Note: the PDK is modified. The flow below ran on IHP SG13G2 with a modified .lib file, in which the cells' delays, pin capacitances and power were randomly rescaled. The results are therefore not those of the original IHP SG13G2. The other PDK files (.lef, .gds, wire RC) are unchanged.

### config.mk
export PLATFORM = ihp-sg13g2
export DESIGN_NAME = ext_pipe_flat
export DESIGN_NICKNAME = d
export VERILOG_FILES = /design/src/rtl/ext_pipe_pkg.sv /design/src/rtl/ext_pipe_if.sv /design/src/rtl/ext_core.sv /design/src/rtl/ext_pipe.sv /design/src/flat_wrapper.sv
export SDC_FILE = /design/constraint.sdc
export NUM_CORES = 1
export LEC_CHECK = 0
export BUFFER_PORTS_ARGS = -buffer_cell sg13g2_buf_1
export CAP_MARGIN = 20
export CORE_MARGIN = 22
export CORE_UTILIZATION = 45
export DETAILED_ROUTE_END_ITERATION = 8
export LIB_FILES = /design/modified/sg13g2_stdcell_typ_1p20V_25C.lib
export PLACE_DENSITY_LB_ADDON = 0.25
export SETUP_SLACK_MARGIN = 0.3
export SLEW_MARGIN = 15
export SYNTH_ARGS = -nofsm -noshare
export SYNTH_HDL_FRONTEND = slang
export SYNTH_SLANG_ARGS = --single-unit
export TNS_END_PERCENT = 1
### constraint.sdc
create_clock -name clk -period 1.6 [get_ports clk]
set_clock_uncertainty 0.15 [all_clocks]
set_input_delay 0.08 -clock clk [delete_from_list [all_inputs] [get_ports clk]]
set_output_delay 0.08 -clock clk [all_outputs]
set_load 0.05 [all_outputs]
### src/rtl/ext_pipe_pkg.sv
// Opcode encodings and helpers shared by the immediate-extension pipeline.
package ext_pipe_pkg;

    localparam int EXT_OP_W = 3;

    typedef enum logic [EXT_OP_W-1:0] {
        EXT_OP_ZERO = 3'd0,
        EXT_OP_SIGN = 3'd1,
        EXT_OP_LUI  = 3'd2,
        EXT_OP_BR   = 3'd3,
        EXT_OP_SB   = 3'd4
    } ext_op_e;

    // Encodings above EXT_OP_SB are reserved and reported as errors.
    function automatic logic op_legal(input logic [EXT_OP_W-1:0] op);
        return op <= EXT_OP_SB;
    endfunction

endpackage

### src/rtl/ext_pipe_if.sv
// Immediate-in / extended-word-out handshake bundle for ext_pipe.
interface ext_pipe_if #(
    parameter int IN_W  = 16,
    parameter int OUT_W = 32
);
    import ext_pipe_pkg::*;

    logic                in_valid;
    logic                in_ready;
    logic [IN_W-1:0]     in_data;
    logic [EXT_OP_W-1:0] in_op;
    logic                out_valid;
    logic                out_ready;
    logic [OUT_W-1:0]    out_data;
    logic                out_err;

    modport master (
        output in_valid, in_data, in_op, out_ready,
        input  in_ready, out_valid, out_data, out_err
    );

    modport slave (
        input  in_valid, in_data, in_op, out_ready,
        output in_ready, out_valid, out_data, out_err
    );

endinterface

### src/rtl/ext_core.sv
// Immediate extender: zero/sign/LUI/branch/byte-sign modes, err on reserved op.
// Latency: combinational.
// Backpressure: none, pure function of in/op.
module ext_core
    import ext_pipe_pkg::*;
#(
    parameter int IN_W  = 16,
    parameter int OUT_W = 32,
    parameter int BR_SH = 2
) (
    input  logic [IN_W-1:0]     in,
    input  logic [EXT_OP_W-1:0] op,
    output logic [OUT_W-1:0]    out,
    output logic                err
);

    logic [OUT_W-1:0] zx;
    logic [OUT_W-1:0] sx;
    logic [OUT_W-1:0] sb;
    logic [OUT_W-1:0] lui;

    always_comb begin
        zx              = '0;
        zx[IN_W-1:0]    = in;
        sx              = {OUT_W{in[IN_W-1]}};
        sx[IN_W-1:0]    = in;
        // byte-sign mode only looks at the low byte of the immediate
        sb              = {OUT_W{in[7]}};
        sb[7:0]         = in[7:0];
        lui             = '0;
        lui[OUT_W-1 -: IN_W] = in;

        out = '0;
        err = ~op_legal(op);
        case (op)
            EXT_OP_ZERO: out = zx;
            EXT_OP_SIGN: out = sx;
            EXT_OP_LUI:  out = lui;
            EXT_OP_BR:   out = sx << BR_SH;
            EXT_OP_SB:   out = sb;
            default:     out = '0;
        endcase
    end

endmodule

### src/rtl/ext_pipe.sv
// Pipelined immediate extender with a 2-entry (main + skid) output buffer.
// Latency: 1 cycle from input transfer to out_valid; 1 result/cycle sustained.
// Backpressure: in_ready = ~skid_valid (registered), no out_ready->in_ready path.
module ext_pipe
    import ext_pipe_pkg::*;
#(
    parameter int IN_W  = 16,
    parameter int OUT_W = 32,
    parameter int BR_SH = 2
) (
    input  logic       clk,
    input  logic       rst_n,
    ext_pipe_if.slave  bus
);

    logic [OUT_W-1:0] ext_dat;
    logic             ext_err;

    logic             m_vld;
    logic [OUT_W-1:0] m_dat;
    logic             m_err;
    logic             s_vld;
    logic [OUT_W-1:0] s_dat;
    logic             s_err;

    logic             in_xfer;
    logic             out_xfer;

    ext_core #(
        .IN_W  (IN_W),
        .OUT_W (OUT_W),
        .BR_SH (BR_SH)
    ) u_core (
        .in  (bus.in_data),
        .op  (bus.in_op),
        .out (ext_dat),
        .err (ext_err)
    );

    assign in_xfer  = bus.in_valid & ~s_vld;
    assign out_xfer = m_vld & bus.out_ready;

    assign bus.in_ready  = ~s_vld;
    assign bus.out_valid = m_vld;
    assign bus.out_data  = m_dat;
    assign bus.out_err   = m_err;

    always_ff @(posedge clk or negedge rst_n) begin
        if (!rst_n) begin
            m_vld <= 1'b0;
            m_dat <= '0;
            m_err <= 1'b0;
            s_vld <= 1'b0;
            s_dat <= '0;
            s_err <= 1'b0;
        end else if (out_xfer) begin
            // s_vld blocks input acceptance, so S->M never races a new result
            if (s_vld) begin
                m_dat <= s_dat;
                m_err <= s_err;
                s_vld <= 1'b0;
            end else if (in_xfer) begin
                m_dat <= ext_dat;
                m_err <= ext_err;
            end else begin
                m_vld <= 1'b0;
            end
        end else if (in_xfer) begin
            if (m_vld) begin
                s_vld <= 1'b1;
                s_dat <= ext_dat;
                s_err <= ext_err;
            end else begin
                m_vld <= 1'b1;
                m_dat <= ext_dat;
                m_err <= ext_err;
            end
        end
    end

endmodule

### src/flat_wrapper.sv
// flat-port wrapper written by rule: the top's interface ports become plain ports
module ext_pipe_flat import ext_pipe_pkg::*;
#(
    parameter int IN_W  = 16,
    parameter int OUT_W = 32,
    parameter int BR_SH = 2
)
  (clk, rst_n, bus_in_valid, bus_in_data, bus_in_op, bus_out_ready, bus_in_ready, bus_out_valid, bus_out_data, bus_out_err);
  ext_pipe_if #(.IN_W(IN_W), .OUT_W(OUT_W)) bus_i ();
  input  logic clk;
  input  logic rst_n;
  input wire logic [$bits(bus_i.in_valid)-1:0] bus_in_valid;
  input wire logic [$bits(bus_i.in_data)-1:0] bus_in_data;
  input wire logic [$bits(bus_i.in_op)-1:0] bus_in_op;
  input wire logic [$bits(bus_i.out_ready)-1:0] bus_out_ready;
  output wire logic [$bits(bus_i.in_ready)-1:0] bus_in_ready;
  output wire logic [$bits(bus_i.out_valid)-1:0] bus_out_valid;
  output wire logic [$bits(bus_i.out_data)-1:0] bus_out_data;
  output wire logic [$bits(bus_i.out_err)-1:0] bus_out_err;
  assign bus_i.in_valid = bus_in_valid;
  assign bus_i.in_data = bus_in_data;
  assign bus_i.in_op = bus_in_op;
  assign bus_i.out_ready = bus_out_ready;
  assign bus_in_ready = bus_i.in_ready;
  assign bus_out_valid = bus_i.out_valid;
  assign bus_out_data = bus_i.out_data;
  assign bus_out_err = bus_i.out_err;
  ext_pipe #(.IN_W(IN_W), .OUT_W(OUT_W), .BR_SH(BR_SH)) u_core (.clk(clk), .rst_n(rst_n), .bus(bus_i));
endmodule
### ihp-sg13g2_excerpts/config.mk
# From ihp-sg13g2/config.mk (excerpt)
# The design's config.mk overrides what is set with ?=.
export DONT_USE_CELLS += \
sg13g2_lgcp_1 \
sg13g2_sighold \
sg13g2_slgcp_1 \
sg13g2_dfrbp_2
export CORE_MARGIN ?= 17.5
export PLACE_DENSITY ?= 0.65
export MIN_ROUTING_LAYER    ?= Metal2
export MAX_ROUTING_LAYER    ?= Metal5
### ihp-sg13g2_excerpts/tech.lef
# From ihp-sg13g2/lef/sg13g2_tech.lef (excerpt)
LAYER Metal1
  TYPE ROUTING ;
  DIRECTION HORIZONTAL ;
  PITCH 0.42 ;
  WIDTH 0.16 ;
END Metal1
LAYER Metal2
  TYPE ROUTING ;
  DIRECTION VERTICAL ;
  PITCH 0.48 ;
  WIDTH 0.20 ;
END Metal2
LAYER Metal3
  TYPE ROUTING ;
  DIRECTION HORIZONTAL ;
  PITCH 0.42 ;
  WIDTH 0.20 ;
END Metal3
LAYER Metal4
  TYPE ROUTING ;
  DIRECTION VERTICAL ;
  PITCH 0.48 ;
  WIDTH 0.20 ;
END Metal4
LAYER Metal5
  TYPE ROUTING ;
  DIRECTION HORIZONTAL ;
  PITCH 0.42 ;
  WIDTH 0.20 ;
END Metal5
# From ihp-sg13g2/lef/sg13g2_stdcell.lef (excerpt)
SITE CoreSite
  CLASS CORE ;
  SIZE 0.48 BY 3.78 ;
END CoreSite
### ihp-sg13g2_excerpts/setRC.tcl
# From ihp-sg13g2/setRC.tcl (excerpt)
# kohm/um and pF/um, for estimates until the routed wires are extracted.
set_layer_rc -layer Metal2 -resistance 2.53519E-03 -capacitance 1.69121E-04
set_layer_rc -layer Metal3 -resistance 1.54329E-03 -capacitance 1.82832E-04
set_layer_rc -layer Metal4 -resistance 6.31424E-04 -capacitance 1.66454E-04
set_layer_rc -layer Metal5 -resistance 6.84051E-04 -capacitance 8.57431E-05
set_wire_rc -signal -resistance 2.07259E-03 -capacitance 1.73072E-04
set_wire_rc -clock -resistance 2.48603E-03 -capacitance 1.44812E-04
### ihp-sg13g2_excerpts/modified/cells.lib
/* modified .lib (not the original values) */
/* An excerpt, not the whole library; the values are the modified ones that the flow read. It holds,
   for a selection of cell families, the type with the most total area after synthesis (run 1). Some
   cells of the worst setup path after layout (run 1) are included. Some of that path's arcs have
   their delay table, with only the index points near the path's slews and loads. Further tables are
   examples, with their first few index points only. Other cells, attributes and tables are omitted.
   */
/* /design/modified/sg13g2_stdcell_typ_1p20V_25C.lib (modified) */
library (sg13g2_stdcell_typ_1p20V_25C) {
  delay_model : table_lookup;
  capacitive_load_unit (1,pf);
  leakage_power_unit : "1pW";
  time_unit : "1ns";
  voltage_unit : "1V";
  nom_voltage : 1.2;
  power_lut_template (POWER_7x7ds1) {
    variable_1 : input_transition_time;
    variable_2 : total_output_net_capacitance;
  }
  lu_table_template (TIMING_DELAY_7x7ds1) {
    variable_1 : input_net_transition;
    variable_2 : total_output_net_capacitance;
  }
  power_lut_template (passive_POWER_7x1ds1) {
    variable_1 : input_transition_time;
  }
  cell (sg13g2_a22oi_1) {
    area : 10.8486;
    cell_leakage_power : 280.507;
    pin (Y) {
      direction : "output";
      function : "!((A1*A2)+(B1*B2))";
      timing () {
        related_pin : "A1";
        timing_sense : negative_unate;
        timing_type : combinational;
        cell_rise (TIMING_DELAY_7x7ds1) {
          index_1 ("0.0186, 0.0966");
          index_2 ("0.001, 0.0234, 0.039");
          values ( \
            "0.0346082, 0.118752, 0.176474", \
            "0.0524979, 0.140068, 0.198029" \
          );
        }
      }
    }
    pin (A1) {
      direction : "input";
      capacitance : 0.0030105;
    }
    pin (A2) {
      direction : "input";
      capacitance : 0.00300282;
    }
    pin (B1) {
      direction : "input";
      capacitance : 0.00294673;
    }
    pin (B2) {
      direction : "input";
      capacitance : 0.00292493;
    }
  }
  cell (sg13g2_and3_1) {
    area : 12.7008;
    cell_leakage_power : 205.327;
    pin (X) {
      direction : "output";
      function : "(A*B*C)";
      timing () {
        related_pin : "A";
        timing_sense : positive_unate;
        timing_type : combinational;
        cell_rise (TIMING_DELAY_7x7ds1) {
          index_1 ("0.0186, 0.0966");
          index_2 ("0.001, 0.0234");
          values ( \
            "0.0620313, 0.114201", \
            "0.083973, 0.136494" \
          );
        }
      }
    }
    pin (A) {
      direction : "input";
      capacitance : 0.00263715;
    }
    pin (B) {
      direction : "input";
      capacitance : 0.00261499;
    }
    pin (C) {
      direction : "input";
      capacitance : 0.00262338;
    }
  }
  cell (sg13g2_buf_1) {
    area : 7.2576;
    cell_leakage_power : 227.253;
    pin (X) {
      direction : "output";
      function : "A";
      timing () {
        related_pin : "A";
        timing_sense : positive_unate;
        timing_type : combinational;
        cell_rise (TIMING_DELAY_7x7ds1) {
          index_1 ("0.0186, 0.0966, 0.174, 0.3294");
          index_2 ("0.0234, 0.039, 0.0648");
          values ( \
            "0.0634233, 0.0873901, 0.12695", \
            "0.0820754, 0.106081, 0.14558", \
            "0.0939284, 0.117889, 0.157453", \
            "0.111487, 0.135402, 0.174788" \
          );
        }
      }
    }
    pin (A) {
      direction : "input";
      capacitance : 0.00271607;
    }
  }
  cell (sg13g2_dfrbpq_1) {
    area : 48.9888;
    cell_leakage_power : 1072.08;
    pin (Q) {
      direction : "output";
      function : "IQ";
      timing () {
        related_pin : "CLK";
        timing_sense : non_unate;
        timing_type : rising_edge;
        cell_rise (TIMING_DELAY_7x7ds1) {
          index_1 ("0.0186, 0.0966");
          index_2 ("0.001, 0.0234, 0.039");
          values ( \
            "0.110982, 0.157305, 0.188059", \
            "0.137657, 0.184388, 0.215225" \
          );
        }
      }
    }
    pin (CLK) {
      direction : "input";
      capacitance : 0.00329592;
      internal_power () {
        rise_power (passive_POWER_7x1ds1) {
          index_1 ("0.0186, 0.0966");
          values ( \
            "0.00839557, 0.00810198" \
          );
        }
      }
    }
    pin (D) {
      direction : "input";
      capacitance : 0.00168935;
    }
    pin (RESET_B) {
      direction : "input";
      capacitance : 0.00605313;
    }
    ff (IQ,IQN) {
      clear : "RESET_B'";
      clocked_on : "CLK";
      next_state : "D";
    }
  }
  cell (sg13g2_dlygate4sd3_1) {
    area : 16.3296;
    pin (X) {
      direction : "output";
      function : "A";
      timing () {
        related_pin : "A";
        timing_sense : positive_unate;
        timing_type : combinational;
        cell_rise (TIMING_DELAY_7x7ds1) {
          index_1 ("0.0186, 0.0966");
          index_2 ("0.001, 0.0234");
          values ( \
            "0.189778, 0.232625", \
            "0.212118, 0.254986" \
          );
        }
      }
    }
    pin (A) {
      direction : "input";
      capacitance : 0.0018021;
    }
  }
  cell (sg13g2_inv_1) {
    area : 5.4432;
    cell_leakage_power : 91.9847;
    pin (Y) {
      direction : "output";
      function : "!(A)";
      timing () {
        related_pin : "A";
        timing_sense : negative_unate;
        timing_type : combinational;
        cell_rise (TIMING_DELAY_7x7ds1) {
          index_1 ("0.0186, 0.0966, 0.174");
          index_2 ("0.001, 0.0234, 0.039");
          values ( \
            "0.0137783, 0.0568809, 0.0858518", \
            "0.0266884, 0.0853439, 0.115469", \
            "0.0331377, 0.10789, 0.141529" \
          );
        }
      }
    }
    pin (A) {
      direction : "input";
      capacitance : 0.0025807;
    }
  }
  cell (sg13g2_mux2_1) {
    area : 18.144;
    cell_leakage_power : 364.582;
    pin (X) {
      direction : "output";
      function : "(!S*A0)+(S*A1)";
      timing () {
        related_pin : "A0";
        timing_sense : positive_unate;
        timing_type : combinational;
        cell_rise (TIMING_DELAY_7x7ds1) {
          index_1 ("0.0186, 0.0966, 0.174");
          index_2 ("0.001, 0.0234, 0.039");
          values ( \
            "0.0606548, 0.114873, 0.148953", \
            "0.08792, 0.142394, 0.176548", \
            "0.106474, 0.161633, 0.195897" \
          );
        }
      }
    }
    pin (A0) {
      direction : "input";
      capacitance : 0.00250249;
    }
    pin (A1) {
      direction : "input";
      capacitance : 0.00259615;
    }
    pin (S) {
      direction : "input";
      capacitance : 0.00454528;
    }
  }
  cell (sg13g2_nand2_1) {
    area : 7.2576;
    cell_leakage_power : 100.745;
    pin (Y) {
      direction : "output";
      function : "!(A*B)";
      internal_power () {
        related_pin : "B";
        rise_power (POWER_7x7ds1) {
          index_1 ("0.0186, 0.0966");
          index_2 ("0.001, 0.0234, 0.039");
          values ( \
            "0.00111253, 0.00119667, 0.0011826", \
            "0.00102552, 0.00111903, 0.001122" \
          );
        }
      }
    }
    pin (A) {
      direction : "input";
      capacitance : 0.00366513;
    }
    pin (B) {
      direction : "input";
      capacitance : 0.00378221;
    }
  }
  cell (sg13g2_nand3b_1) {
    area : 12.7008;
    pin (Y) {
      direction : "output";
      function : "!(!A_N*B*C)";
      timing () {
        related_pin : "C";
        timing_sense : negative_unate;
        timing_type : combinational;
        cell_fall (TIMING_DELAY_7x7ds1) {
          index_1 ("0.0186, 0.0966");
          index_2 ("0.0234, 0.039, 0.0648");
          values ( \
            "0.182569, 0.269259, 0.412627", \
            "0.211064, 0.298219, 0.441783" \
          );
        }
      }
    }
    pin (A_N) {
      direction : "input";
      capacitance : 0.00282265;
    }
    pin (B) {
      direction : "input";
      capacitance : 0.00377582;
    }
    pin (C) {
      direction : "input";
      capacitance : 0.0037971;
    }
  }
  cell (sg13g2_nor2_1) {
    area : 7.2576;
    cell_leakage_power : 97.0205;
    pin (Y) {
      direction : "output";
      function : "!(A+B)";
      timing () {
        related_pin : "B";
        timing_sense : negative_unate;
        timing_type : combinational;
        cell_rise (TIMING_DELAY_7x7ds1) {
          index_1 ("0.0966, 0.174, 0.3294");
          index_2 ("0.001, 0.0234, 0.039");
          values ( \
            "0.0396564, 0.138168, 0.199499", \
            "0.0480585, 0.160785, 0.222992", \
            "0.0595249, 0.200509, 0.269147" \
          );
        }
      }
    }
    pin (A) {
      direction : "input";
      capacitance : 0.00322312;
    }
    pin (B) {
      direction : "input";
      capacitance : 0.0030942;
    }
  }
  cell (sg13g2_o21ai_1) {
    area : 9.072;
    cell_leakage_power : 164.632;
    pin (Y) {
      direction : "output";
      function : "!((A1+A2)*B1)";
      timing () {
        related_pin : "A1";
        timing_sense : negative_unate;
        timing_type : combinational;
        cell_rise (TIMING_DELAY_7x7ds1) {
          index_1 ("0.0186, 0.0966");
          index_2 ("0.001, 0.0234");
          values ( \
            "0.0367628, 0.122995", \
            "0.0524416, 0.140818" \
          );
        }
      }
      internal_power () {
        related_pin : "B1";
        rise_power (POWER_7x7ds1) {
          index_1 ("0.0186, 0.0966");
          index_2 ("0.001, 0.0234, 0.039");
          values ( \
            "0.0012083, 0.00157471, 0.00156927", \
            "0.00109887, 0.00140631, 0.00143412" \
          );
        }
      }
    }
    pin (A1) {
      direction : "input";
      capacitance : 0.00293325;
    }
    pin (A2) {
      direction : "input";
      capacitance : 0.00290632;
    }
    pin (B1) {
      direction : "input";
      capacitance : 0.00279238;
    }
  }
  cell (sg13g2_or2_1) {
    area : 9.072;
    cell_leakage_power : 135.576;
    pin (X) {
      direction : "output";
      function : "(A+B)";
      timing () {
        related_pin : "A";
        timing_sense : positive_unate;
        timing_type : combinational;
        cell_rise (TIMING_DELAY_7x7ds1) {
          index_1 ("0.0186, 0.0966, 0.174");
          index_2 ("0.001, 0.0234, 0.039");
          values ( \
            "0.030438, 0.0660641, 0.089518", \
            "0.0505064, 0.0864151, 0.109898", \
            "0.0634484, 0.0998266, 0.123287" \
          );
        }
      }
    }
    pin (A) {
      direction : "input";
      capacitance : 0.00286375;
    }
    pin (B) {
      direction : "input";
      capacitance : 0.00266466;
    }
  }
}
Results with the modified .lib:
After elaboration in Yosys (flattened, before gate mapping)
Index checks and enable logic that the tools add are counted.
{"block": "word_totals", "register_bits": 68, "input_bits": 23}
{"block": "op_classes", "magnitude_cmp": 1, "n_eq_ne": 7, "muxes": 18, "n_bitwise": 5, "reduce_logical": 8}
{"operator": "32-bit 2-to-1 mux", "n": 5}
{"operator": "32-bit case mux with 5 select lines", "n": 1}
{"operator": "1-bit 2-to-1 mux", "n": 12}
{"operator": "3-bit AND reduction", "n": 3}
{"operator": "3-bit by 2-bit equality test with 1-bit output (second input constant)", "n": 2}
{"operator": "2-bit inequality test (second input constant)", "n": 3}
{"operator": "2-bit nonzero test", "n": 3}
{"operator": "3-bit by 1-bit equality test with 1-bit output (second input constant)", "n": 1}
{"operator": "3-bit equality test (second input constant)", "n": 1}
{"operator": "3-bit <= comparator (second input constant)", "n": 1}
{"operator": "3-bit logical NOT", "n": 1}
{"operator": "1-bit NOT", "n": 3}
{"operator": "1-bit AND", "n": 2}
{"operator": "2-bit AND reduction", "n": 1}

Longest topological paths before layout
Gate-level depths: netlist (run 1).
{"block": "depth", "depth_word": 5, "depth_mapped": 8, "mapped_depth_nobuf": 4}

Hierarchy
From an unflattened synthesis (run 1), not the netlist that was laid out.
{"block": "unflattened", "cells_unflattened": 340, "area_unflattened_um2": 6041.9}
{"mod": "ext_pipe", "instances": 1, "cells_each": 260, "area_each_um2": 5312.5, "seq_area_each_um2": 3331.2}
{"mod": "ext_core", "instances": 1, "cells_each": 80, "area_each_um2": 729.4, "seq_area_each_um2": 0.0}

Least setup slack after synthesis (run 1)
OpenSTA, ideal clock, no wires.
{"block": "synth_timing", "path_kind": "register -> register", "start": "register u_core.s_vld", "end": "register u_core.s_dat[31]", "t_arrival_ps": 666, "slack_ps": 701, "stages_incl_launch_ff": 7, "cell_sequence": "dfrbpq_1 > inv_1 > nand4_1 > buf_1 > buf_1 > nand2_1 > o21ai_1"}
{"block": "synth_between", "elab_chain_cells": 3}
{"element": "start, declared", "line_no": "ext_pipe.sv:22", "rtl": "logic s_vld;"}
{"element": "start signal, assigned", "line_no": "ext_pipe.sv:53", "rtl": "s_vld <= 1'b0;"}
{"element": "start signal, assigned", "line_no": "ext_pipe.sv:61", "rtl": "s_vld <= 1'b0;"}
{"element": "start signal, assigned", "line_no": "ext_pipe.sv:70", "rtl": "s_vld <= 1'b1;"}
{"element": "1-bit NOT"}
{"element": "via bus_in_ready", "line_no": "flat_wrapper.sv:16", "rtl": "output wire logic [$bits(bus_i.in_ready)-1:0] bus_in_ready;"}
{"element": "1-bit AND", "line_no": "ext_pipe.sv:40", "rtl": "assign in_xfer = bus.in_valid & ~s_vld;"}
{"element": "3-bit AND reduction (no source line)"}
{"element": "end signal, assigned", "line_no": "ext_pipe.sv:71", "rtl": "s_dat <= ext_dat;"}
{"element": "end, declared", "line_no": "ext_pipe.sv:23", "rtl": "logic [OUT_W-1:0] s_dat;"}
The timed path passes the listed nets, and every way through them passes these cells.
A chain may end at the register's enable or synchronous reset.

Worst setup path after layout (run 1)
{"block": "layout_timing", "start": "input port bus_in_data[7]", "end": "register u_core.m_dat[30], in the netlist u_core.bus.out_data[30]"}
{"block": "layout_between", "elab_chain_cells": 4, "word_cells_on_any_way": 6, "classes_between": "mux: 6"}
{"element": "start, declared", "line_no": "flat_wrapper.sv:13", "rtl": "input wire logic [$bits(bus_i.in_data)-1:0] bus_in_data;"}
{"element": "32-bit case mux with 5 select lines (*)", "line_no": "ext_core.sv:35", "rtl": "case (op)"}
{"element": "32-bit 2-to-1 mux (on tied branches)", "line_no": "ext_pipe.sv:69, ext_pipe.sv:62"}
{"element": "32-bit 2-to-1 mux (on tied branches)", "line_no": "ext_pipe.sv:68, ext_pipe.sv:58"}
{"element": "32-bit 2-to-1 mux (*)", "line_no": "ext_pipe.sv:56", "rtl": "end else if (out_xfer) begin"}
{"element": "end signal, assigned", "line_no": "ext_pipe.sv:59", "rtl": "m_dat <= s_dat;"}
{"element": "end signal, assigned", "line_no": "ext_pipe.sv:63", "rtl": "m_dat <= ext_dat;"}
{"element": "end signal, assigned", "line_no": "ext_pipe.sv:75", "rtl": "m_dat <= ext_dat;"}
{"element": "end, declared", "line_no": "ext_pipe.sv:20", "rtl": "logic [OUT_W-1:0] m_dat;"}
Mark *: on every way between the ends. The rest lies on a longest branch, timed or not. The select of a mux whose other input is x is not followed.

The excerpt's cells in the synthesized netlist (run 1)
{"cell": "dfrbpq_1", "n": 68, "area_um2": 3331.2}
{"cell": "o21ai_1", "n": 75, "area_um2": 680.4}
{"cell": "nand2_1", "n": 49, "area_um2": 355.6}
{"cell": "a22oi_1", "n": 29, "area_um2": 314.6}
{"cell": "nor2_1", "n": 34, "area_um2": 246.8}
{"cell": "buf_1", "n": 25, "area_um2": 181.4}
{"cell": "inv_1", "n": 18, "area_um2": 98.0}
{"cell": "and3_1", "n": 6, "area_um2": 76.2}
{"cell": "mux2_1", "n": 3, "area_um2": 54.4}
{"cell": "nand3b_1", "n": 4, "area_um2": 50.8}
{"cell": "or2_1", "n": 1, "area_um2": 9.1}
{"cell": "types not in the excerpt (13)", "n": 70, "area_um2": 722.1}
{"cell": "total", "n": 382, "area_um2": 6120.7}

Slew, load and delay along the final worst setup path (run 1)
Extracted parasitics: loads include the wires, and delays are computed at the effective capacitance, not at the whole load.
{"block": "layout_launch", "path_kind": "input -> register", "input_arrival_ns": 0.0800}
{"cell": "dlygate4sd3_1", "pins": "A to X", "edges": "rise to rise", "input_wire_delay_ns": 0.0000, "input_slew_ns": 0.0000, "output_load_pF": 0.0060, "arc_delay_ns": 0.1941, "out_arrival_ns": 0.2741}
{"cell": "buf_1", "pins": "A to X", "edges": "rise to rise", "input_wire_delay_ns": 0.0001, "input_slew_ns": 0.0248, "output_load_pF": 0.0405, "arc_delay_ns": 0.0907, "out_arrival_ns": 0.3649}
{"cell": "nand3b_1", "pins": "C to Y", "edges": "rise to fall", "input_wire_delay_ns": 0.0008, "input_slew_ns": 0.0937, "output_load_pF": 0.0329, "arc_delay_ns": 0.2627, "out_arrival_ns": 0.6284}
{"cell": "nor2_1", "pins": "B to Y", "edges": "fall to rise", "input_wire_delay_ns": 0.0003, "input_slew_ns": 0.2674, "output_load_pF": 0.0289, "arc_delay_ns": 0.2077, "out_arrival_ns": 0.8364}
{"cell": "buf_1", "pins": "A to X", "edges": "rise to rise", "input_wire_delay_ns": 0.0005, "input_slew_ns": 0.1879, "output_load_pF": 0.0290, "arc_delay_ns": 0.1038, "out_arrival_ns": 0.9407}
{"cell": "buf_1", "pins": "A to X", "edges": "rise to rise", "input_wire_delay_ns": 0.0004, "input_slew_ns": 0.0686, "output_load_pF": 0.0341, "arc_delay_ns": 0.0916, "out_arrival_ns": 1.0326}
{"cell": "nor3_1", "pins": "A to Y", "edges": "rise to fall", "input_wire_delay_ns": 0.0004, "input_slew_ns": 0.0795, "output_load_pF": 0.0071, "arc_delay_ns": 0.0471, "out_arrival_ns": 1.0801}
{"cell": "o21ai_1", "pins": "A1 to Y", "edges": "fall to rise", "input_wire_delay_ns": 0.0001, "input_slew_ns": 0.0410, "output_load_pF": 0.0029, "arc_delay_ns": 0.0486, "out_arrival_ns": 1.1288}
{"block": "layout_path_end", "t_arrival_ns": 1.1288, "required_time_ns": 1.5482, "slack_ns": 0.4194}

Results with the modified .lib:
==> results.toml, run 1 <==
[worst_setup_path]
path_cells = "dlygate4sd3_1 -> buf_1 -> nand3b_1 -> nor2_1 -> buf_1 -> buf_1 -> nor3_1 -> o21ai_1"
worstSetupPathType = "in2reg"
cp_max_fo = 8
cpMostUsedCell = "buf_1"
cp_slowest_stage_delay_ns = 0.26
worst-path-buf-inv = 4
arrival_ns = 1.13
cpMaxStageDelayCell = "nand3b_1"
cp-end-kind = "flop"
crit_required_ns = 1.55
cpLargestDelayFamily = "simple AND/OR/NAND/NOR gates"
cp-start-kind = "primary input"

[pwr]
ir_worst_vdd_uv = 6892
sw_frac_of_total = 0.3772
pwr_density_cell_mw_per_mm2 = 755.7
p_sw_mw = 2.147
combPwrFrac = 0.301
pwr-share-clk = 0.215
total_power_mw = 5.692
intPower_mw = 3.544
seqPwrFrac = 0.484
p_leak_nw = 480.1

[finish]
diodes = 0
syn2layout_area_growth_pct = 23.03
nets = 524
multi_input_area_mm2 = 0.002446
layout-drive-gt1-share = 0.06262
final_area_mm2 = 0.007532
regArea_mm2 = 0.003331
final_cells = 511
nFillCells = 745

[synth]
post-synth-top-count-cell = "o21ai_1"
ys_seq_area_frac = 0.5443
ys_warn_count = 1
netlist_instances = 382
synthesis.area_mm2 = 0.006122
ys_types = 24
ys_seq_elements = 68
yosys-top-cells-area = "dfrbpq_1 (54%), o21ai_1 (11%), nand2_1 (5.8%)"
synth_top_flop_cell = "dfrbpq_1"
synth_top_area_frac = 0.5443
syn_avg_cell_area_um2 = 16.03
synth_nets = 405
yosys.area.top_type = "dfrbpq_1"
synth_common_cells = "o21ai_1 (75), dfrbpq_1 (68), nand2_1 (49), nor2_1 (34), a22oi_1 (29)"

[drt]
wl_per_cell_um = 25.57
wl_metal3_mm = 6.115
top_layer = "Metal4"
wl_metal4_um = 340
wl_metal2_mm = 6.610
drt_iter0_drc = 181
vias_per_cell = 6.178
via_count = 3157
drc = 0
antenna_left = 0
first_pass_iters = 4
drt_wl_total_mm = 13.07

[floorplanning]
die_area_mm2 = 0.02580
nWellTaps = 0
dieWidth_um = 160.6
chipHeight_um = 160.6
start_util = 0.4647
ios = 58
core_mm2 = 0.01317
num_rows = 30

[timing]
finalSetupViolations = 0
period_share = 0.7379
min_period_ns = 1.181
slew_violations = 0
worst_slew_pin_slew_ns = 0.2674
rsz0062_at_grt = "false"
finalSetupTns_ns = 0
relSlewSlack = 0.8934
finalHoldViolations = 0
drv_fanout = 1
fmax_ghz = 0.8470

[clock_tree]
cts_root_buf = "buf_4"
cts_resized = 0
htreeDepth = 4
cts_buffers = 17
cts_tree = "built"
cts.path.max_buffers = 2
cts_sinks = 68
clk_latency_ns = 0.18
path_clk_slew_ns = 0.02

[grt]
grt_pass1_wl_mm = 20.80
overflow = 0
first_global_vias = 3213
grt_max_degree = 17
track_usage = 0.07113
antenna_found_initial = 0

[placement]
place_area_mm2 = 0.006639
gp_congestion = 0.5089
port_buffers = 57
dpl.cell_count = 458
post-dp-hpwl_mm = 9.833

[min_path]
hold_path.class = "in2reg"

[outcome]
outcome = "finished with violations"
failed_checks = "fanout limit"

[run]
max-cap-violations = 0
tightest hold or removal path, delay by kind of cell:
| family | cells | cell delay, ns |
|---|---|---|
| simple gates | 2 | 0.12 |
| compound gates | 2 | 0.08 |
| buf+inv | 1 | 0.03 |
logic make-up after synthesis:
| family | count (synthesis) | share of synthesized area |
|---|---|---|
| buffers and inverters | 47 | 0.05632 |
| DFF | 68 | 0.5443 |
| muxes | 3 | 0.008893 |
| AOI/OAI and AO/OA | 129 | 0.2079 |
| and+or+nand+nor | 135 | 0.1826 |
area by class of cell:
type,instances,share of cell area
flip-flops and latches,68,0.4423
clock buffers,29,0.06649
inverters,18,0.01301
multi-input cells,267,0.3247
repair buffers,129,0.1535
power by group through the flow:
| stage | combinational, mW | sequential [mW] | clock (mW) |
|---|---|---|---|
| 3_3_place_gp | 1.66 | 2.75 | 0 |
| 4_1_cts | 1.73 | 2.76 | 1.25 |
| 2_1_floorplan | 0.669 | 3.25 | 0 |
| 3_5_place_dp | 1.68 | 2.77 | 0 |
| 5_1_grt | 1.91 | 2.81 | 1.31 |
| 6_report | 1.71 | 2.75 | 1.22 |
per-layer routing:
| layer | global-route usage | vias up |
|---|---|---|
| Metal1 | - | 1636 |
| Metal2 | 0.1742 | 1470 |
| Metal3 | 0.1168 | 51 |
| Metal4 | 0 | 0 |
| Metal5 | 0 | - |
per-stage QoR:
stage | worst slack (ns) | hold WS (ns) | utilization
3_5_place_dp | 0.4600 | 0.04027 | 0.5040
4_1_cts | 0.4505 | 0.001545 | 0.5718
3_3_place_gp | 0.5084 | 0.03957 | 0.5040
6_report | 0.4194 | 0.006564 | 0.5718
5_1_grt | 0.3330 | 0.009796 | 0.5718
2_1_floorplan | 0.7007 | -0.001124 | -
repair_timing:
| item | in CTS | in global routing |
|---|---|---|
| hold endpoints to repair | 51 | 0 |
| hold buffers | 24 | 0 |
| setup buffers | 0 | 0 |
cell usage in the layout, fill, tap and decap left out:
| cell type | instances |
|---|---|
| nand4_1 | 1 |
| a21oi_1 | 15 |
| a22oi_1 | 29 |
| buf_1 | 104 |
| and2_1 | 5 |
| o21ai_1 | 75 |
| nand3_1 | 1 |
| a21o_1 | 2 |
| dlygate4sd3_1 | 24 |
| nand2_1 | 49 |
| buf_4 | 1 |
| or2_1 | 1 |
| nor4_1 | 1 |
| mux2_1 | 3 |
| nor3_1 | 17 |
| nor2_1 | 34 |
| nand2_2 | 2 |
| and3_1 | 6 |
| dfrbpq_1 | 68 |
| buf_2 | 13 |
| buf_8 | 16 |
| a221oi_1 | 8 |
| inv_1 | 18 |
| nand3b_1 | 4 |
| nand2b_1 | 8 |
| nor2b_1 | 6 |
state kept, by name, indices dropped and copies added (netlist names):
register	count
u_core.bus.out_valid	1
u_core.s_dat	32
u_core.s_err	1
u_core.bus.out_err	1
u_core.s_vld	1
u_core.bus.out_data	32
path summary, 6_finish.rpt:
| kind | start | endpoint | slack, ns | cells past startpoint |
|---|---|---|---|---|
| max in group asynchronous | rst_n | u_core.bus.out_data[8]$_DFFE_PN0P_ | 0.76 | 5 |
| setup / recovery | bus_in_data[7] | u_core.bus.out_data[30]$_DFFE_PN0P_ | 0.42 | 8 |
| setup reg to reg | u_core.bus.out_valid$_DFFE_PN0P_ | u_core.bus.out_data[8]$_DFFE_PN0P_ | 0.57 | 4 |
| hold / removal | bus_in_data[13] | u_core.bus.out_data[13]$_DFFE_PN0P_ | 0.007 | 5 |
| min in group asynchronous | rst_n | u_core.bus.out_data[28]$_DFFE_PN0P_ | 0.15 | 2 |
| hold reg to reg | u_core.bus.out_data[4]$_DFFE_PN0P_ | u_core.bus.out_data[4]$_DFFE_PN0P_ | 0.04 | 2 |
Note: power is estimated with default switching activity, not from simulation.
==> inputs of run 2 (changes only) <==
==> constraint.sdc (replaced) <==
create_clock -name clk -period 1 [get_ports clk]
set_clock_uncertainty 0.15 [all_clocks]
set_input_delay 0.05 -clock clk [delete_from_list [all_inputs] [get_ports clk]]
set_output_delay 0.05 -clock clk [all_outputs]
set_load 0.05 [all_outputs]
Results with the modified .lib:
==> results.toml, run 2 (synthesis results as in run 1) <==
[floorplanning]
nWellTaps = 0
num_rows = 30
die_area_mm2 = 0.02580
chipHeight_um = 160.6
start_util = 0.4647
ios = 58
dieWidth_um = 160.6
core_mm2 = 0.01317

[drt]
drt_wl_total_mm = 13.94
wl_per_cell_um = 25.48
drt_iter0_drc = 99
vias_per_cell = 5.991
drc = 0
wl_metal3_mm = 6.492
via_count = 3277
first_pass_iters = 4
wl_metal2_mm = 6.918
antenna_left = 0
wl_metal4_um = 496

[placement]
gp_congestion = 0.5076
place_area_mm2 = 0.006829
post-dp-hpwl_mm = 10.60
port_buffers = 57
post-place-ws_ns = 0.1073

[clock_tree]
clk_latency_ns = 0.19
path_clk_slew_ns = 0.02
cts_sinks = 68
cts_tree = "built"
cts_hold_buf = 28
cts.path.max_buffers = 2
cts_buffers = 17
htreeDepth = 4
cts_root_buf = "buf_4"

[timing]
fin_ws_ns = 0.2132
finalHoldViolations = 3
rsz0062_at_grt = "true"
slew_violations = 0
worst_slew_pin_slew_ns = 0.2057
relSlewSlack = 0.9180
holdWs_ns = -0.001641
min_period_ns = 0.7868
finalSetupViolations = 0
drv_fanout = 1
period_share = 0.7868
fmax_ghz = 1.271
finalSetupTns_ns = 0

[grt]
first_global_vias = 3512
grt_use_metal4 = 0
antenna_found_initial = 0
metal2_usage = 0.1828
track_usage = 0.07561
grt_max_degree = 17
busiest_layer = "Metal2"
grtUsagemetal3 = 0.1260
grt_pass1_wl_mm = 22.10
overflow = 0

[pwr]
pwr-share-clk = 0.205
intPower_mw = 5.922
seqPwrFrac = 0.468
ir_worst_vdd_uv = 18430
p_leak_nw = 475.1
combPwrFrac = 0.327
pwr_density_cell_mw_per_mm2 = 1183
p_sw_mw = 3.549
sw_frac_of_total = 0.3747

[worst_setup_path]
cpMaxStageDelayCell = "dfrbpq_2"
crit_start = "u_core.s_vld$_DFFE_PN0P_"
r2r-start = "u_core.s_vld$_DFFE_PN0P_"
cp_max_fo = 6
path_cells = "mux2_1 -> nand2_2 -> buf_2 -> buf_4 -> nand2_1 -> o21ai_1"
worstSetupPathType = "reg2reg"
cp-end-kind = "flop"
arrival_ns = 0.73
cp-start-kind = "flop"
cpLargestDelayFamily = "flip-flops"
worst-path-buf-inv = 2
crit_required_ns = 0.94
cp_slowest_stage_delay_ns = 0.15

[run]
max-cap-violations = 0

[finish]
syn2layout_area_growth_pct = 30.82
final_area_mm2 = 0.008009
multi_input_area_mm2 = 0.002455
final_cell_mix = "buf_1 (108), o21ai_1 (75), dfrbpq_1 (66)"
nFillCells = 709
diodes = 0
layout-drive-gt1-share = 0.1225
nets = 560
regArea_mm2 = 0.003335
mostFrequentLayoutCell = "buf_1"

[min_path]
hold_path.class = "in2reg"
hold_path.startpoint = "bus_out_ready"

[outcome]
failed_checks = "hold timing, fanout limit"
outcome = "finished with violations"
-- run 2: layer usage --
metal	part of all wire	vias to the layer above
Metal5	0.0023	-
Metal3	0.47	62
Metal1	-	1712
Metal4	0.036	3
Metal2	0.50	1500
-- run 2: timing repair --
| item | 4_1_cts | 5_1_grt |
|---|---|---|
| resized for setup | 19 | 11 |
| setup endpoints to repair | 67 | 68 |
| hold endpoints to repair | 72 | 3 |
| setup buffers | 9 | 4 |
| pin swaps | 6 | 2 |
-- run 2: worst paths after layout --
check	to	slack [ns]	cells after the start
setup / recovery	u_core.bus.out_data[26]$_DFFE_PN0P_	0.21	6
hold / removal	u_core.bus.out_data[15]$_DFFE_PN0P_	-0.002	4
setup reg to reg	u_core.bus.out_data[26]$_DFFE_PN0P_	0.21	6
hold reg to reg	u_core.bus.out_data[17]$_DFFE_PN0P_	0.04	2
max in group asynchronous	u_core.s_dat[20]$_DFFE_PN0P_	0.37	4
min in group asynchronous	u_core.s_dat[26]$_DFFE_PN0P_	0.05	2
-- run 2: area by class of cell --
type / count / area share
repair buffers: 165 / 0.2016
inverters: 18 / 0.01291
clock buffers: 29 / 0.06253
multi-input cells: 267 / 0.3065
flip-flops and latches: 68 / 0.4164
-- run 2: power groups by stage --
stage / clock (mW) / sequential, mW / combinational [mW]
2_1_floorplan: 0 / 5.21 / 1.10
3_3_place_gp: 0 / 4.42 / 2.75
3_5_place_dp: 0 / 4.44 / 2.81
4_1_cts: 1.98 / 4.43 / 3.08
5_1_grt: 2.10 / 4.51 / 3.42
6_report: 1.95 / 4.43 / 3.10
-- run 2: tightest hold or removal path: cells and delay by family --
family	cells	cell delay (ns)
and+or+nand+nor	1	0.11
AOI/OAI and AO/OA	2	0.09
buffers and inverters	1	0.05
-- run 2: through the flow --
step | power [mW] | utilization | std cells
after global placement | 7.169 | 0.5185 | 477
final | 9.472 | 0.6080 | 547
after floorplan | 6.303 | - | 382
after detailed placement | 7.250 | 0.5185 | 477
after CTS | 9.489 | 0.6033 | 543
after global routing | 10.03 | 0.6080 | 547
==> inputs of run 3 (changes only) <==
==> constraint.sdc (replaced) <==
create_clock -name clk -period 0.8 [get_ports clk]
set_clock_uncertainty 0.15 [all_clocks]
set_input_delay 0.04 -clock clk [delete_from_list [all_inputs] [get_ports clk]]
set_output_delay 0.04 -clock clk [all_outputs]
set_load 0.05 [all_outputs]
Results with the modified .lib:
==> results.toml, run 3 (synthesis results as in run 1) <==
[outcome]
outcome = "finished with violations"
failed_checks = "hold timing, fanout limit"

[grt]
overflow = 0
first_global_vias = 3325
track_usage = 0.07519
grt_max_degree = 17
grt_pass1_wl_mm = 21.91
antenna_found_initial = 0

[drt]
drt_iter0_drc = 220
antenna_left = 0
wl_per_cell_um = 26.87
vias_per_cell = 6.266
drt_wl_total_mm = 14.16
drc = 0
first_pass_iters = 4
via_count = 3302

[timing]
finalHoldViolations = 61
holdWs_ns = -0.09818
period_share = 0.9759
slew_violations = 0
drv_fanout = 1
relSlewSlack = 0.9322
min_period_ns = 0.7807
fmax_ghz = 1.281
finalSetupViolations = 0
worst_slew_pin_slew_ns = 0.1700
rsz0062_at_grt = "true"

[floorplanning]
chipHeight_um = 160.6
die_area_mm2 = 0.02580
core_mm2 = 0.01317
ios = 58
num_rows = 30
dieWidth_um = 160.6
nWellTaps = 0
start_util = 0.4647

[worst_setup_path]
arrival_ns = 0.73
crit_required_ns = 0.74
worstSetupPathType = "reg2reg"
cp_max_fo = 8
cp-start-kind = "flop"
cp-end-kind = "flop"

[min_path]
hold_path.class = "in2reg"

[finish]
syn2layout_area_growth_pct = 41.97
nets = 540
final_cell_mix = "o21ai_1 (75), buf_8 (62), buf_1 (55)"
mostFrequentLayoutCell = "o21ai_1"
diodes = 0
layout-drive-gt1-share = 0.3245

[run]
max-cap-violations = 0

[pwr]
pwr_density_cell_mw_per_mm2 = 1525
p_leak_nw = 491.7
p_sw_mw = 4.779
pwr-share-clk = 0.185
total_power_mw = 13.25
combPwrFrac = 0.374
ir_worst_vdd_uv = 19230
seqPwrFrac = 0.441
sw_frac_of_total = 0.3606
intPower_mw = 8.473

[clock_tree]
cts_sinks = 68
path_clk_slew_ns = 0.02
htreeDepth = 4
cts_hold_buf = 10
cts_root_buf = "buf_4"
clk_latency_ns = 0.18
cts_tree = "built"
cts.path.max_buffers = 2
cts_buffers = 17

[placement]
port_buffers = 57
gp_congestion = 0.5094
post-dp-hpwl_mm = 10.64
## run 3: changes by cell type in the layout (fill, tap and decap cells not counted), sizes merged
cell,previous run,this run
dlygate4sd1,0,1
buf,166,164
dlygate4sd3,28,9
## run 3: metal layers
layer | vias up | GRT usage | wire [µm]
Metal1 | 1673 | - | -
Metal2 | 1544 | 0.1911 | 7321
Metal3 | 85 | 0.1175 | 6323
Metal4 | 0 | 0.0008825 | 515
Metal5 | - | 0 | 0
## run 3: power groups by stage
| stage | combinational (mW) | sequential [mW] | clock [mW] |
|---|---|---|---|
| after global placement | 3.65 | 5.49 | 0 |
| after floorplan | 1.37 | 6.51 | 0 |
| after detailed placement | 3.72 | 5.54 | 0 |
| after global routing | 5.36 | 5.95 | 2.63 |
| after CTS | 3.89 | 5.55 | 2.48 |
| final | 4.96 | 5.84 | 2.45 |
## run 3: layout make-up
cell class,count,area [µm²]
clock buffers,29,500.8
fillers,636,4482
inverters,18,103.4
multi-input cells,267,2562
flip-flops and latches,68,3393
repair buffers,145,2132
## run 3: metrics by stage
stage / cell area, µm² / util / TNS [ns] / setup WS [ns] / cells
2_1_floorplan: 6145 / - / 0 / 0.01965 / 382
5_1_grt: 8691 / 0.6598 / -0.05145 / -0.01431 / 527
3_5_place_dp: 7034 / 0.5340 / 0 / 0.01563 / 487
6_report: 8691 / 0.6598 / 0 / 0.01930 / 527
3_3_place_gp: 7034 / 0.5340 / 0 / 0.02332 / 487
4_1_cts: 7885 / 0.5986 / 0 / 0.03750 / 527
## run 3: path summary, 6_finish.rpt
path	endpoint	slack, ns	depth (start not counted)	start
setup / recovery	u_core.bus.out_data[16]$_DFFE_PN0P_	0.02	5	u_core.s_vld$_DFFE_PN0P_
hold / removal	u_core.s_err$_DFFE_PN0P_	-0.1	3	bus_in_op[0]
setup reg to reg	u_core.bus.out_data[16]$_DFFE_PN0P_	0.02	5	u_core.s_vld$_DFFE_PN0P_
hold reg to reg	u_core.s_dat[26]$_DFFE_PN0P_	0.04	2	u_core.s_dat[26]$_DFFE_PN0P_
max in group asynchronous	u_core.bus.out_data[4]$_DFFE_PN0P_	0.34	4	rst_n
min in group asynchronous	u_core.bus.out_data[26]$_DFFE_PN0P_	-0.02	2	rst_n
## run 3: worst max-delay path, stage by stage, from the launching register on
cell and delay (ns):
dfrbpq_2 0.14, mux2_1 0.12, and2_2 0.10, nand2_2 0.08, buf_8 0.06, o21ai_1 0.06
## run 3: what timing repair did
action | CTS | global route
endpoints found under the setup margin | 103 | 149
pin swaps | 2 | 22
gates resized for setup | 31 | 168
setup buffers | 1 | 0
endpoints found under the hold margin | 81 | 53
